--- src/rtl/aes_arbiter2.sv ---
// rtl/aes_arbiter2.sv - two-requester front end sharing one AES-128 core
//
// Ports:
//   clk, rst                      clock and synchronous active-high reset
//   reqN_valid/ready/key/pt       block submission from requester N (N = 0, 1)
//   rspN_valid/ready/ct           ciphertext return to requester N
//   hold_step                     stall; core_step_en is its inverse
//   core_start/key/plaintext      launch of one block on the shared core
//   core_step_en                  round-advance enable to the core
//   core_busy/done/ciphertext     core status and result
//   err                           sticky watchdog timeout flag
module aes_arbiter2 #(
    parameter int WATCHDOG_MAX = 16
) (
    input  logic         clk,
    input  logic         rst,
    input  logic         req0_valid,
    output logic         req0_ready,
    input  logic [127:0] req0_key,
    input  logic [127:0] req0_pt,
    input  logic         req1_valid,
    output logic         req1_ready,
    input  logic [127:0] req1_key,
    input  logic [127:0] req1_pt,
    output logic         rsp0_valid,
    input  logic         rsp0_ready,
    output logic [127:0] rsp0_ct,
    output logic         rsp1_valid,
    input  logic         rsp1_ready,
    output logic [127:0] rsp1_ct,
    input  logic         hold_step,
    output logic         core_start,
    output logic [127:0] core_key,
    output logic [127:0] core_plaintext,
    output logic         core_step_en,
    input  logic         core_busy,
    input  logic         core_done,
    input  logic [127:0] core_ciphertext,
    output logic         err
);

    // The counter only has to reach WATCHDOG_MAX-1; the final step is
    // detected combinationally so the timeout lands on the MAX-th step.
    localparam int WD_W = (WATCHDOG_MAX < 2) ? 1 : $clog2(WATCHDOG_MAX);
    localparam logic [WD_W-1:0] WD_LAST = WD_W'(WATCHDOG_MAX - 1);

    typedef enum logic [1:0] {
        IDLE   = 2'd0,
        LAUNCH = 2'd1,
        RUN    = 2'd2,
        RESP   = 2'd3
    } state_t;

    state_t          state;
    state_t          state_n;
    logic            prio;
    logic            gidx;
    logic [WD_W-1:0] wd_cnt;
    logic            err_q;
    logic [127:0]    op_key;
    logic [127:0]    op_pt;
    logic [127:0]    rsp_q;

    logic grant;
    logic idle_free;
    logic accept;
    logic capture;
    logic timeout;
    logic wd_step;
    logic rsp_hs;
    logic rsp_on;

    // Priority pointer only matters on contention; otherwise the lone
    // valid requester wins (requester 0 when nobody is asking).
    assign grant     = (req0_valid && req1_valid) ? prio : req1_valid;
    assign idle_free = (state == IDLE) && !core_busy;

    always_comb begin
        state_n = state;
        accept  = 1'b0;
        capture = 1'b0;
        timeout = 1'b0;
        wd_step = 1'b0;
        rsp_hs  = 1'b0;
        case (state)
            IDLE: begin
                if (idle_free && (grant ? req1_valid : req0_valid)) begin
                    accept  = 1'b1;
                    state_n = LAUNCH;
                end
            end
            LAUNCH: state_n = RUN;
            RUN: begin
                // A done in the same cycle as the last allowed step wins.
                if (core_done) begin
                    capture = 1'b1;
                    state_n = RESP;
                end else if (core_step_en) begin
                    wd_step = 1'b1;
                    if (wd_cnt == WD_LAST) begin
                        timeout = 1'b1;
                        state_n = IDLE;
                    end
                end
            end
            RESP: begin
                if (gidx ? rsp1_ready : rsp0_ready) begin
                    rsp_hs  = 1'b1;
                    state_n = IDLE;
                end
            end
            default: state_n = IDLE;
        endcase
    end

    always_ff @(posedge clk) begin
        if (rst) begin
            state  <= IDLE;
            prio   <= 1'b0;
            gidx   <= 1'b0;
            wd_cnt <= '0;
            err_q  <= 1'b0;
            op_key <= '0;
            op_pt  <= '0;
            rsp_q  <= '0;
        end else begin
            state <= state_n;
            if (accept) begin
                gidx   <= grant;
                op_key <= grant ? req1_key : req0_key;
                op_pt  <= grant ? req1_pt : req0_pt;
                wd_cnt <= '0;
            end
            if (wd_step) begin
                wd_cnt <= wd_cnt + 1'b1;
            end
            if (capture) begin
                rsp_q <= core_ciphertext;
            end
            if (timeout) begin
                err_q <= 1'b1;
            end
            if (rsp_hs) begin
                prio <= ~gidx;
            end
        end
    end

    // Outputs are gated by rst so they read zero during the reset cycle
    // itself, before the registers have been cleared.
    assign rsp_on         = !rst && (state == RESP);
    assign req0_ready     = !rst && idle_free && !grant;
    assign req1_ready     = !rst && idle_free && grant;
    assign rsp0_valid     = rsp_on && !gidx;
    assign rsp1_valid     = rsp_on && gidx;
    assign rsp0_ct        = rsp0_valid ? rsp_q : '0;
    assign rsp1_ct        = rsp1_valid ? rsp_q : '0;
    assign core_start     = !rst && (state == LAUNCH);
    assign core_key       = rst ? '0 : op_key;
    assign core_plaintext = rst ? '0 : op_pt;
    assign core_step_en   = !hold_step;
    assign err            = err_q && !rst;

endmodule

--- config.mk ---
export PLATFORM = asap7
export DESIGN_NAME = aes_arbiter2
export DESIGN_NICKNAME = d
export VERILOG_FILES = /design/src/rtl/aes_arbiter2.sv
export SDC_FILE = /design/constraint.sdc
export NUM_CORES = 1
export LEC_CHECK = 0
export BUFFER_PORTS_ARGS = -buffer_cell BUFx2_ASAP7_75t_R
export CAP_MARGIN = 30
export CORE_AREA = 2 2 38 38.2
export CORNER = TC
export DETAILED_ROUTE_END_ITERATION = 12
export DIE_AREA = 0 0 40 40.2
export PLACE_DENSITY = 0.53
export SYNTH_ARGS = -nofsm -noshare
export SYNTH_HDL_FRONTEND = slang
export SYNTH_SLANG_ARGS = --single-unit
--- constraint.sdc ---
# times in ps, capacitances in fF
create_clock -name clk -period 247 [get_ports clk]
set_input_delay 12.35 -clock clk [delete_from_list [all_inputs] [get_ports clk]]
set_output_delay 12.35 -clock clk [all_outputs]
set_load 0.5 [all_outputs]
* Word-level counts from Yosys, hierarchy flattened *
Cells that the tools add are included.

storage, ports and cells
  register bits after elaboration = 393
  input port bits = 649
  output and inout port bits = 519
  word-level logic and storage cells = 67

cells by class
  reduce and logical (&&, ||, !) cells = 19
  mux-type cells = 30
  equality and inequality tests = 8
  bitwise operators = 1
  $add $sub $neg = 1

operator list
  cell                                                    count
  2-to-1 mux 128 bit                                      6
  2-to-1 mux 1 bit                                        16
  logical AND 1 bit                                       11
  2-to-1 mux 2 bit                                        5
  2-to-1 mux 4 bit                                        2
  one-hot mux 2 bit (4 select lines)                      1
  inequality test 3 bit (second input constant)           2
  logical NOT 1 bit                                       5
  adder 4 x 1 -> 4 bit (second input constant)            1
  == test 2 bit (second input constant)                   2
  == test 4 bit (second input constant)                   1
  AND reduction 4 bit                                     1
  == test 2 x 1 -> 1 bit (second input constant)          1
  logical NOT 2 bit                                       1
  inequality test 2 x 1 -> 1 bit (second input constant)  1
  inequality test 2 bit (second input constant)           1
  nonzero test 2 bit                                      1
  inverter 1 bit                                          1

* Logic depth before layout (Yosys ltp) *
Gate-level depths: netlist (run 1).

  word-level depth = 8
  depth in mapped cells = 8
  gate-level depth less buffers = 4

* Least setup slack after synthesis (run 1) *
No wires, ideal clock.

  path type = register to register
  from = register state[0]
  to = register rsp_q[5]
  setup slack = -17.2 ps
  data arrival time = 244.1 ps
  path buffers = 2
  stages on the path, launching flop included = 7
  clock period less this slack = 264.2 ps
  setup time = 20.1 ps
  required time = 226.9 ps
  cell sequence = DFFHQNx1 INVx1 OR3x1 BUFx2 BUFx3 NAND2x1 OA211x2

on the way
  longest elaborated chain between the ends = 2

ends and longest elaborated chain
  item                    line  RTL
  from (decl)             54    state_t state;
  from (signal assigned)  127   state <= state_n;
  == test 2 bit           85    case (state)
  2-to-1 mux 1 bit        85
  to (signal assigned)    138   rsp_q <= core_ciphertext;
  to (decl)               62    logic [127:0] rsp_q;

No other way between the ends.
A chain may end at the register's enable or synchronous reset.

* Worst setup path in the final report (run 1) *
  from = register state[0]
  to = output port rsp0_ct[50]

on the way
  longest elaborated chain between the ends = 4

ends and longest elaborated chain
  item                line  RTL
  == test 2 bit       151   assign rsp_on = !rst && (state == RESP);
  logical AND 1 bit   151
  logical AND 1 bit   154   assign rsp0_valid = rsp_on && !gidx;
  2-to-1 mux 128 bit  156   assign rsp0_ct = rsp0_valid ? rsp_q : '0;
  to (decl)           27    output logic [127:0] rsp0_ct,

No other way between the ends.

==> impl_metrics.py, run 1 <==
metrics = {
    "placed_design": {
        "dp_worst_setup_slack_ps": -39.10,
        "routabilityCongestion": 0.6222,
        "io_buffers": 1167,
        "place_hpwl_mm": 12.29,
        "placed_cells": 3905,
    },
    "worst_hold_path": {
        "hold_path_class": "input port to flop",
    },
    "timing": {
        "clock_skew_ps": 13.89,
        "rsz0062_at_grt": "true",
        "slew_headroom": 0.5225,
        "finalCriticalPeriod_ps": 373.4,
        "post-route-period-util": 1.512,
        "setup_ws_ps": -126.4,
        "hold_viol": 17,
        "maxSlewViolCount": 0,
        "timing.hold.ws_ps": -3.363,
        "worst_pin_slew_ps": 152.8,
        "finalSetupViolations": 747,
        "fmaxAchievable_mhz": 2678,
    },
    "critical_path": {
        "crit_arrival_ps": 361,
        "cp_num_buf_inv": 5,
        "cpPeakStageDelay_ps": 62,
        "setup.worst_path.end_class": "output pin",
        "critical_path_peak_fanout": 8,
        "crit_family": "buffers and inverters",
        "path_class": "flop to output pin",
        "path_cells": "BUFx3, OR4x2, BUFx6f, BUFx12f, BUFx12f, NOR2x2, BUFx3",
        "cp_slowest_cell": "DFFHQNx2",
        "setup.worst_path.start_class": "flop",
        "cp.required_ps": 235,
    },
    "floorplanning": {
        "die_h_um": 40.20,
        "initial_core_util": 0.2425,
        "dieWidth_um": 40,
        "coreArea_sq_um": 1290,
        "ios": 1168,
        "std_cell_rows": 133,
        "die_area_sq_um": 1608,
    },
    "clock_tree": {
        "htreeDepth": 1,
        "numCtsBuffers": 26,
        "clock_path_buffers": 3,
        "path_clk_slew_ps": 19,
        "cts_num_sinks": 393,
        "insertion_delay_ps": 105,
        "cts_tree": "done",
        "root_buffer": "BUFx8",
    },
    "logic_synthesis": {
        "synth.avg_cell_area_sq_um": 0.1244,
        "synthDistinctLibCells": 24,
        "synth-seq-cells": 393,
        "syn-num-nets": 3164,
        "syn_inst": 2515,
        "synth_seq_area_share": 0.3664,
        "yosysWarnings": 1,
        "syn_area_sq_um": 312.8,
    },
    "detailed_routing": {
        "drc": 0,
        "routed_wl_mm": 17.25,
        "ant_nets": 0,
        "wl_per_cell_um": 2.973,
        "drt-initial-drc-count": 887,
        "viasPerCell": 6.836,
        "firstDrtPassIters": 8,
        "vias": 39660,
        "wl_m4_mm": 2.686,
        "m2Wirelength_mm": 5.610,
        "m3_length_mm": 7.736,
    },
    "cells_and_area": {
        "post-route-util": 0.4465,
        "drive_gt1_frac": 0.6888,
        "num_antenna_cells": 0,
        "area_growth_pct": 84.12,
        "final_cell_mix": "BUFx2, DFFHQNx1, OA211x2",
        "stdcell_count": 5802,
        "final_net_count": 6099,
        "final_common_cell": "BUFx2",
    },
    "grt": {
        "grt_use_total": 0.1101,
        "overflow": 0,
        "grt_first_pass_wirelength_mm": 21.34,
        "grt_max_degree": 90,
        "grt_pass1_vias": 30420,
    },
    "power_and_ir_drop": {
        "p_leak_nw": 580.1,
        "power_w": 0.005912,
        "peakVddDrop_v": 0.005244,
        "powerDensity_nw_per_um2": 10270,
    },
    "status": {
        "status": "finished, violations left",
        "failed_checks": "negative hold slack, negative setup slack",
    },
    "run": {
        "maxCapViolCount": 0,
    },
}
[report_power, final]
group          switching [W]  internal [W]
combinational       0.000763       0.00111
sequential          0.000186       0.00213
clock               0.000779      0.000944
total                0.00173       0.00418
[registers in the layout, indices dropped and copies added, names as in the netlist]
| register | cells |
|---|---|
| op_key | 128 |
| op_pt | 128 |
| rsp_q | 128 |
| wd_cnt | 4 |
| state | 2 |
| err_q | 1 |
| gidx | 1 |
| prio | 1 |
[final timing paths]
kind	start	endpoint	slack, ps	cells past startpoint
max	state[0]$_SDFFE_PP0P_	rsp0_ct[50]	-126	7
max reg2reg	state[1]$_SDFFE_PP0P_	op_pt[89]$_SDFFE_PP0P_	-60	8
min	req0_pt[82]	op_pt[82]$_SDFFE_PP0P_	-3	5
min reg2reg	err_q$_SDFFE_PP0P_	err_q$_SDFFE_PP0P_	65	1
[synth_stat cells]
master,n,area (sq um)
OR4x1,4,0.4082
AOI211x1,2,0.3499
OR2x2,1,0.08748
NOR3x1,1,0.1604
AOI21x1,6,0.6998
INVx1,9,0.3937
NAND2x1,391,34.20
AND2x2,1,0.08748
OA21x2,3,0.3062
OA211x2,384,44.79
BUFx2,212,15.45
BUFx12f,22,5.774
OR5x1,1,0.1166
OR3x1,8,0.6998
NOR2x1,517,45.23
BUFx4f,3,0.3499
AND4x1,2,0.2041
BUFx6f,3,0.4374
BUFx3,31,2.712
NAND2x2,1,0.1458
NOR2x2,1,0.1458
DFFHQNx1,393,114.6
AO21x1,261,22.83
AND3x1,258,22.57
[what timing repair did]
action,4_1_cts,5_1_grt
pin swaps,7,6
gates cloned,30,14
hold buffers,803,968
resized for setup,429,110
setup buffers,24,14
setup endpoints to repair,646,810
endpoints found under the hold margin,393,388
[metal layers]
metal | track usage | vias to the layer above | share of wire
M3 | 0.2025 | 3805 | 0.45
M5 | 0.04675 | 4 | 0.070
M1 | - | 14480 | -
M6 | 0 | 0 | 0.000058
M7 | 0 | - | 0
M2 | 0.2275 | 20540 | 0.33
M4 | 0.06656 | 837 | 0.16
[logic make-up (layout without fill, tap and decap cells)]
group / count (synthesis) / count (layout) / synth area share
flip-flops: 393 / 393 / 0.3664
AND/OR/NAND/NOR: 1186 / 1186 / 0.3327
buffers and inverters: 280 / 3234 / 0.08032
AO/OA/AOI/OAI: 656 / 656 / 0.2205
[stage by stage]
stage / TNS [ps] / instance area (sq um)
global placement: -10846 / 403.7
floorplan: -303.9 / 313.2
CTS: -56639 / 497.9
finish: -48562 / 575.8
detailed placement: -11349 / 403.7
global route: -58227 / 575.8
[worst min-delay path, delay by kind of cell]
| kind | cells | cell delay, ps |
|---|---|---|
| buffers and inverters | 3 | 52 |
| AO/OA/AOI/OAI | 2 | 50 |
[area by class of cell]
type / instances / area, sq um
inverter: 9 / 0.4811
tap: 333 / 9.710
timing repair buffer: 3178 / 257.9
clock buffer: 38 / 10.77
sequential: 393 / 114.6
clock inverter: 9 / 0.9185
multi-input combinational: 1842 / 181.5
fill: 5839 / 713.7
Power figures use the tool's default switching activity.
==> run 2, diff against run 1 <==
--- a/config.mk
+++ b/config.mk
@@ -7,11 +7,14 @@
 export LEC_CHECK = 0
 export BUFFER_PORTS_ARGS = -buffer_cell BUFx2_ASAP7_75t_R
 export CAP_MARGIN = 30
-export CORE_AREA = 2 2 38 38.2
+export CELL_PAD_IN_SITES_DETAIL_PLACEMENT = 0
+export CELL_PAD_IN_SITES_GLOBAL_PLACEMENT = 1
+export CORE_AREA = 2 2 38.4 38.6
 export CORNER = TC
 export DETAILED_ROUTE_END_ITERATION = 12
-export DIE_AREA = 0 0 40 40.2
-export PLACE_DENSITY = 0.53
+export DIE_AREA = 0 0 40.4 40.6
+export PLACE_DENSITY = 0.64
+export SKIP_CTS_REPAIR_TIMING = 1
 export SYNTH_ARGS = -nofsm -noshare
 export SYNTH_HDL_FRONTEND = slang
 export SYNTH_SLANG_ARGS = --single-unit
==> impl_metrics.py, run 2 (synthesis results as in run 1) <==
metrics = {
    "status": {
        "status": "finished, violations left",
        "failed_checks": "negative hold slack, negative setup slack",
    },
    "critical_path": {
        "path_cells": "BUFx3, OR4x1, BUFx10, BUFx12f, BUFx6f, NOR2x1, BUFx2",
        "crit_family": "buffers and inverters",
        "reg2regPathDepth": 7,
        "cp_slowest_cell": "DFFHQNx1",
        "path_class": "flop to output pin",
        "setup.worst_path.start_class": "flop",
        "critical_path_peak_fanout": 10,
        "cpPeakStageDelay_ps": 63,
        "timing.rr.end": "rsp_q[62]$_SDFFE_PP0P_",
        "setup.worst_path.end_class": "output pin",
        "critPathLaunch": "state[1]$_SDFFE_PP0P_",
        "r2r_start": "state[1]$_SDFFE_PP0P_",
        "cp.required_ps": 235,
        "r2r_setup_slack_ps": -57,
        "cp_num_buf_inv": 5,
        "crit_arrival_ps": 364,
    },
    "placed_design": {
        "place_hpwl_mm": 12.23,
        "io_buffers": 1167,
        "dp_worst_setup_slack_ps": -31.04,
        "routabilityCongestion": 0.6100,
    },
    "timing": {
        "maxSlewViolCount": 0,
        "fmaxAchievable_mhz": 2658,
        "timing.hold.ws_ps": -30.19,
        "worst_pin_slew_ps": 130.5,
        "finalCriticalPeriod_ps": 376.2,
        "hold_viol": 386,
        "slew_headroom": 0.5921,
        "post-route-period-util": 1.523,
        "setup_ws_ps": -129.2,
        "rsz0062_at_grt": "true",
        "clock_skew_ps": 15.05,
        "finalSetupViolations": 645,
    },
    "clock_tree": {
        "cts_num_sinks": 393,
        "insertion_delay_ps": 106,
        "cts_tree": "done",
        "htreeDepth": 1,
        "numCtsBuffers": 25,
        "root_buffer": "BUFx8",
        "clock_path_buffers": 3,
        "path_clk_slew_ps": 19,
    },
    "run": {
        "maxCapViolCount": 0,
    },
    "power_and_ir_drop": {
        "powerDensity_nw_per_um2": 11620,
        "p_clk_frac": 0.318,
        "peakVddDrop_v": 0.005517,
        "p_leak_nw": 450.5,
        "p_seq_frac": 0.415,
        "netSwitchingFraction": 0.2885,
        "internal_power_w": 0.003937,
        "p_comb_frac": 0.267,
        "netSwitchingPower_w": 0.001597,
    },
    "detailed_routing": {
        "ant_nets": 0,
        "viasPerCell": 6.988,
        "routed_wl_mm": 15.43,
        "wl_per_cell_um": 3.253,
        "vias": 33150,
        "drt-initial-drc-count": 679,
        "firstDrtPassIters": 5,
        "drc": 0,
    },
    "cells_and_area": {
        "final_net_count": 5038,
        "final_cell_mix": "BUFx2, NOR2x1, DFFHQNx1",
        "top_regs": "op_key: 128 flops, op_pt: 128 flops, rsp_q: 128 flops",
        "area_growth_pct": 52.28,
        "drive_gt1_frac": 0.5826,
        "final_common_cell": "BUFx2",
        "post-route-util": 0.3622,
        "num_antenna_cells": 0,
    },
    "floorplanning": {
        "initial_core_util": 0.2379,
        "ios": 1168,
        "coreArea_sq_um": 1315,
        "die_area_sq_um": 1640,
        "die_h_um": 40.60,
        "std_cell_rows": 134,
        "dieWidth_um": 40.40,
    },
    "grt": {
        "grt_first_pass_wirelength_mm": 19.75,
        "grt_max_degree": 74,
        "overflow": 0,
        "grt_use_total": 0.1024,
        "grt_pass1_vias": 25640,
    },
    "worst_hold_path": {
        "min_to": "op_key[69]$_SDFFE_PP0P_",
        "hold_start": "req1_key[69]",
        "hold_path_depth": 4,
        "hold_path_class": "input port to flop",
    },
}
==> run 2: cell types whose count changed in the layout (fill, tap and decap cells not counted), moves of 7 or more <==
| cell | delta |
|---|---|
| BUFx6f | -23 |
| BUFx3 | -166 |
| NOR2x2 | -126 |
| BUFx12f | -59 |
| NAND2x2 | -7 |
| NOR2x1 | +126 |
| BUFx4 | -8 |
| BUFx2 | -803 |
| NAND2x1 | +7 |
==> run 2: through the flow <==
step	std cells	setup TNS [ps]	hold WS (ps)	power, W	area, sq um
floorplan	2515	-303.9	28.46	0.003215	313.2
global placement	3883	-6791	48.15	0.003605	400.9
detailed placement	3883	-7378	48.27	0.003606	400.9
CTS	3929	-44376	-80.01	0.005335	413.1
global route	4744	-53567	-39.96	0.005686	476.3
finish	4744	-43327	-30.19	0.005535	476.3
==> run 2: worst max path at each step <==
stage,to,slack [ps],depth (start not counted)
after floorplan,rsp_q[5]$_SDFFE_PP0P_,-3,6
after global placement,op_pt[2]$_SDFFE_PP0P_,-29,7
after detailed placement,rsp_q[11]$_SDFFE_PP0P_,-31,6
after CTS,rsp0_ct[89],-142,6
after global routing,rsp0_ct[124],-152,7
final,rsp0_ct[124],-129,7
==> run 2: per-layer routing <==
layer  global-route usage  wire [um]  up-vias
M1                      -          -    12350
M2                 0.2027       5229    17490
M3                 0.1719       6338     2593
M4                0.07985       2528      705
M5                0.05786       1337        6
M6                      0          0        0
M7                      0          0        -
==> run 2: power groups by stage <==
| stage | clock network, W | logic (W) | registers [W] |
|---|---|---|---|
| after global routing | 0.00184 | 0.00155 | 0.00230 |
| final | 0.00176 | 0.00148 | 0.00230 |
| after floorplan | 0 | 0.000879 | 0.00234 |
| after detailed placement | 0 | 0.00124 | 0.00236 |
| after CTS | 0.00179 | 0.00125 | 0.00230 |
| after global placement | 0 | 0.00124 | 0.00236 |
==> run 2: worst reg2reg max path, stage by stage, from the launching register on <==
cell and delay, ps:
DFFHQNx1 63, BUFx3 28, BUFx3 22, OR3x1 34, BUFx6f 28, BUFx24 35
NAND2x1 48, OA211x2 29
==> run 2: layout make-up <==
cell class                 instances  area (sq um)
fill                            6711         838.6
multi-input combinational       1842         173.7
timing repair buffer            2118         165.6
sequential                       393         114.6
clock buffer                      37         10.89
tap                              336         9.798
clock inverter                     9         1.268
inverter                           9        0.4374
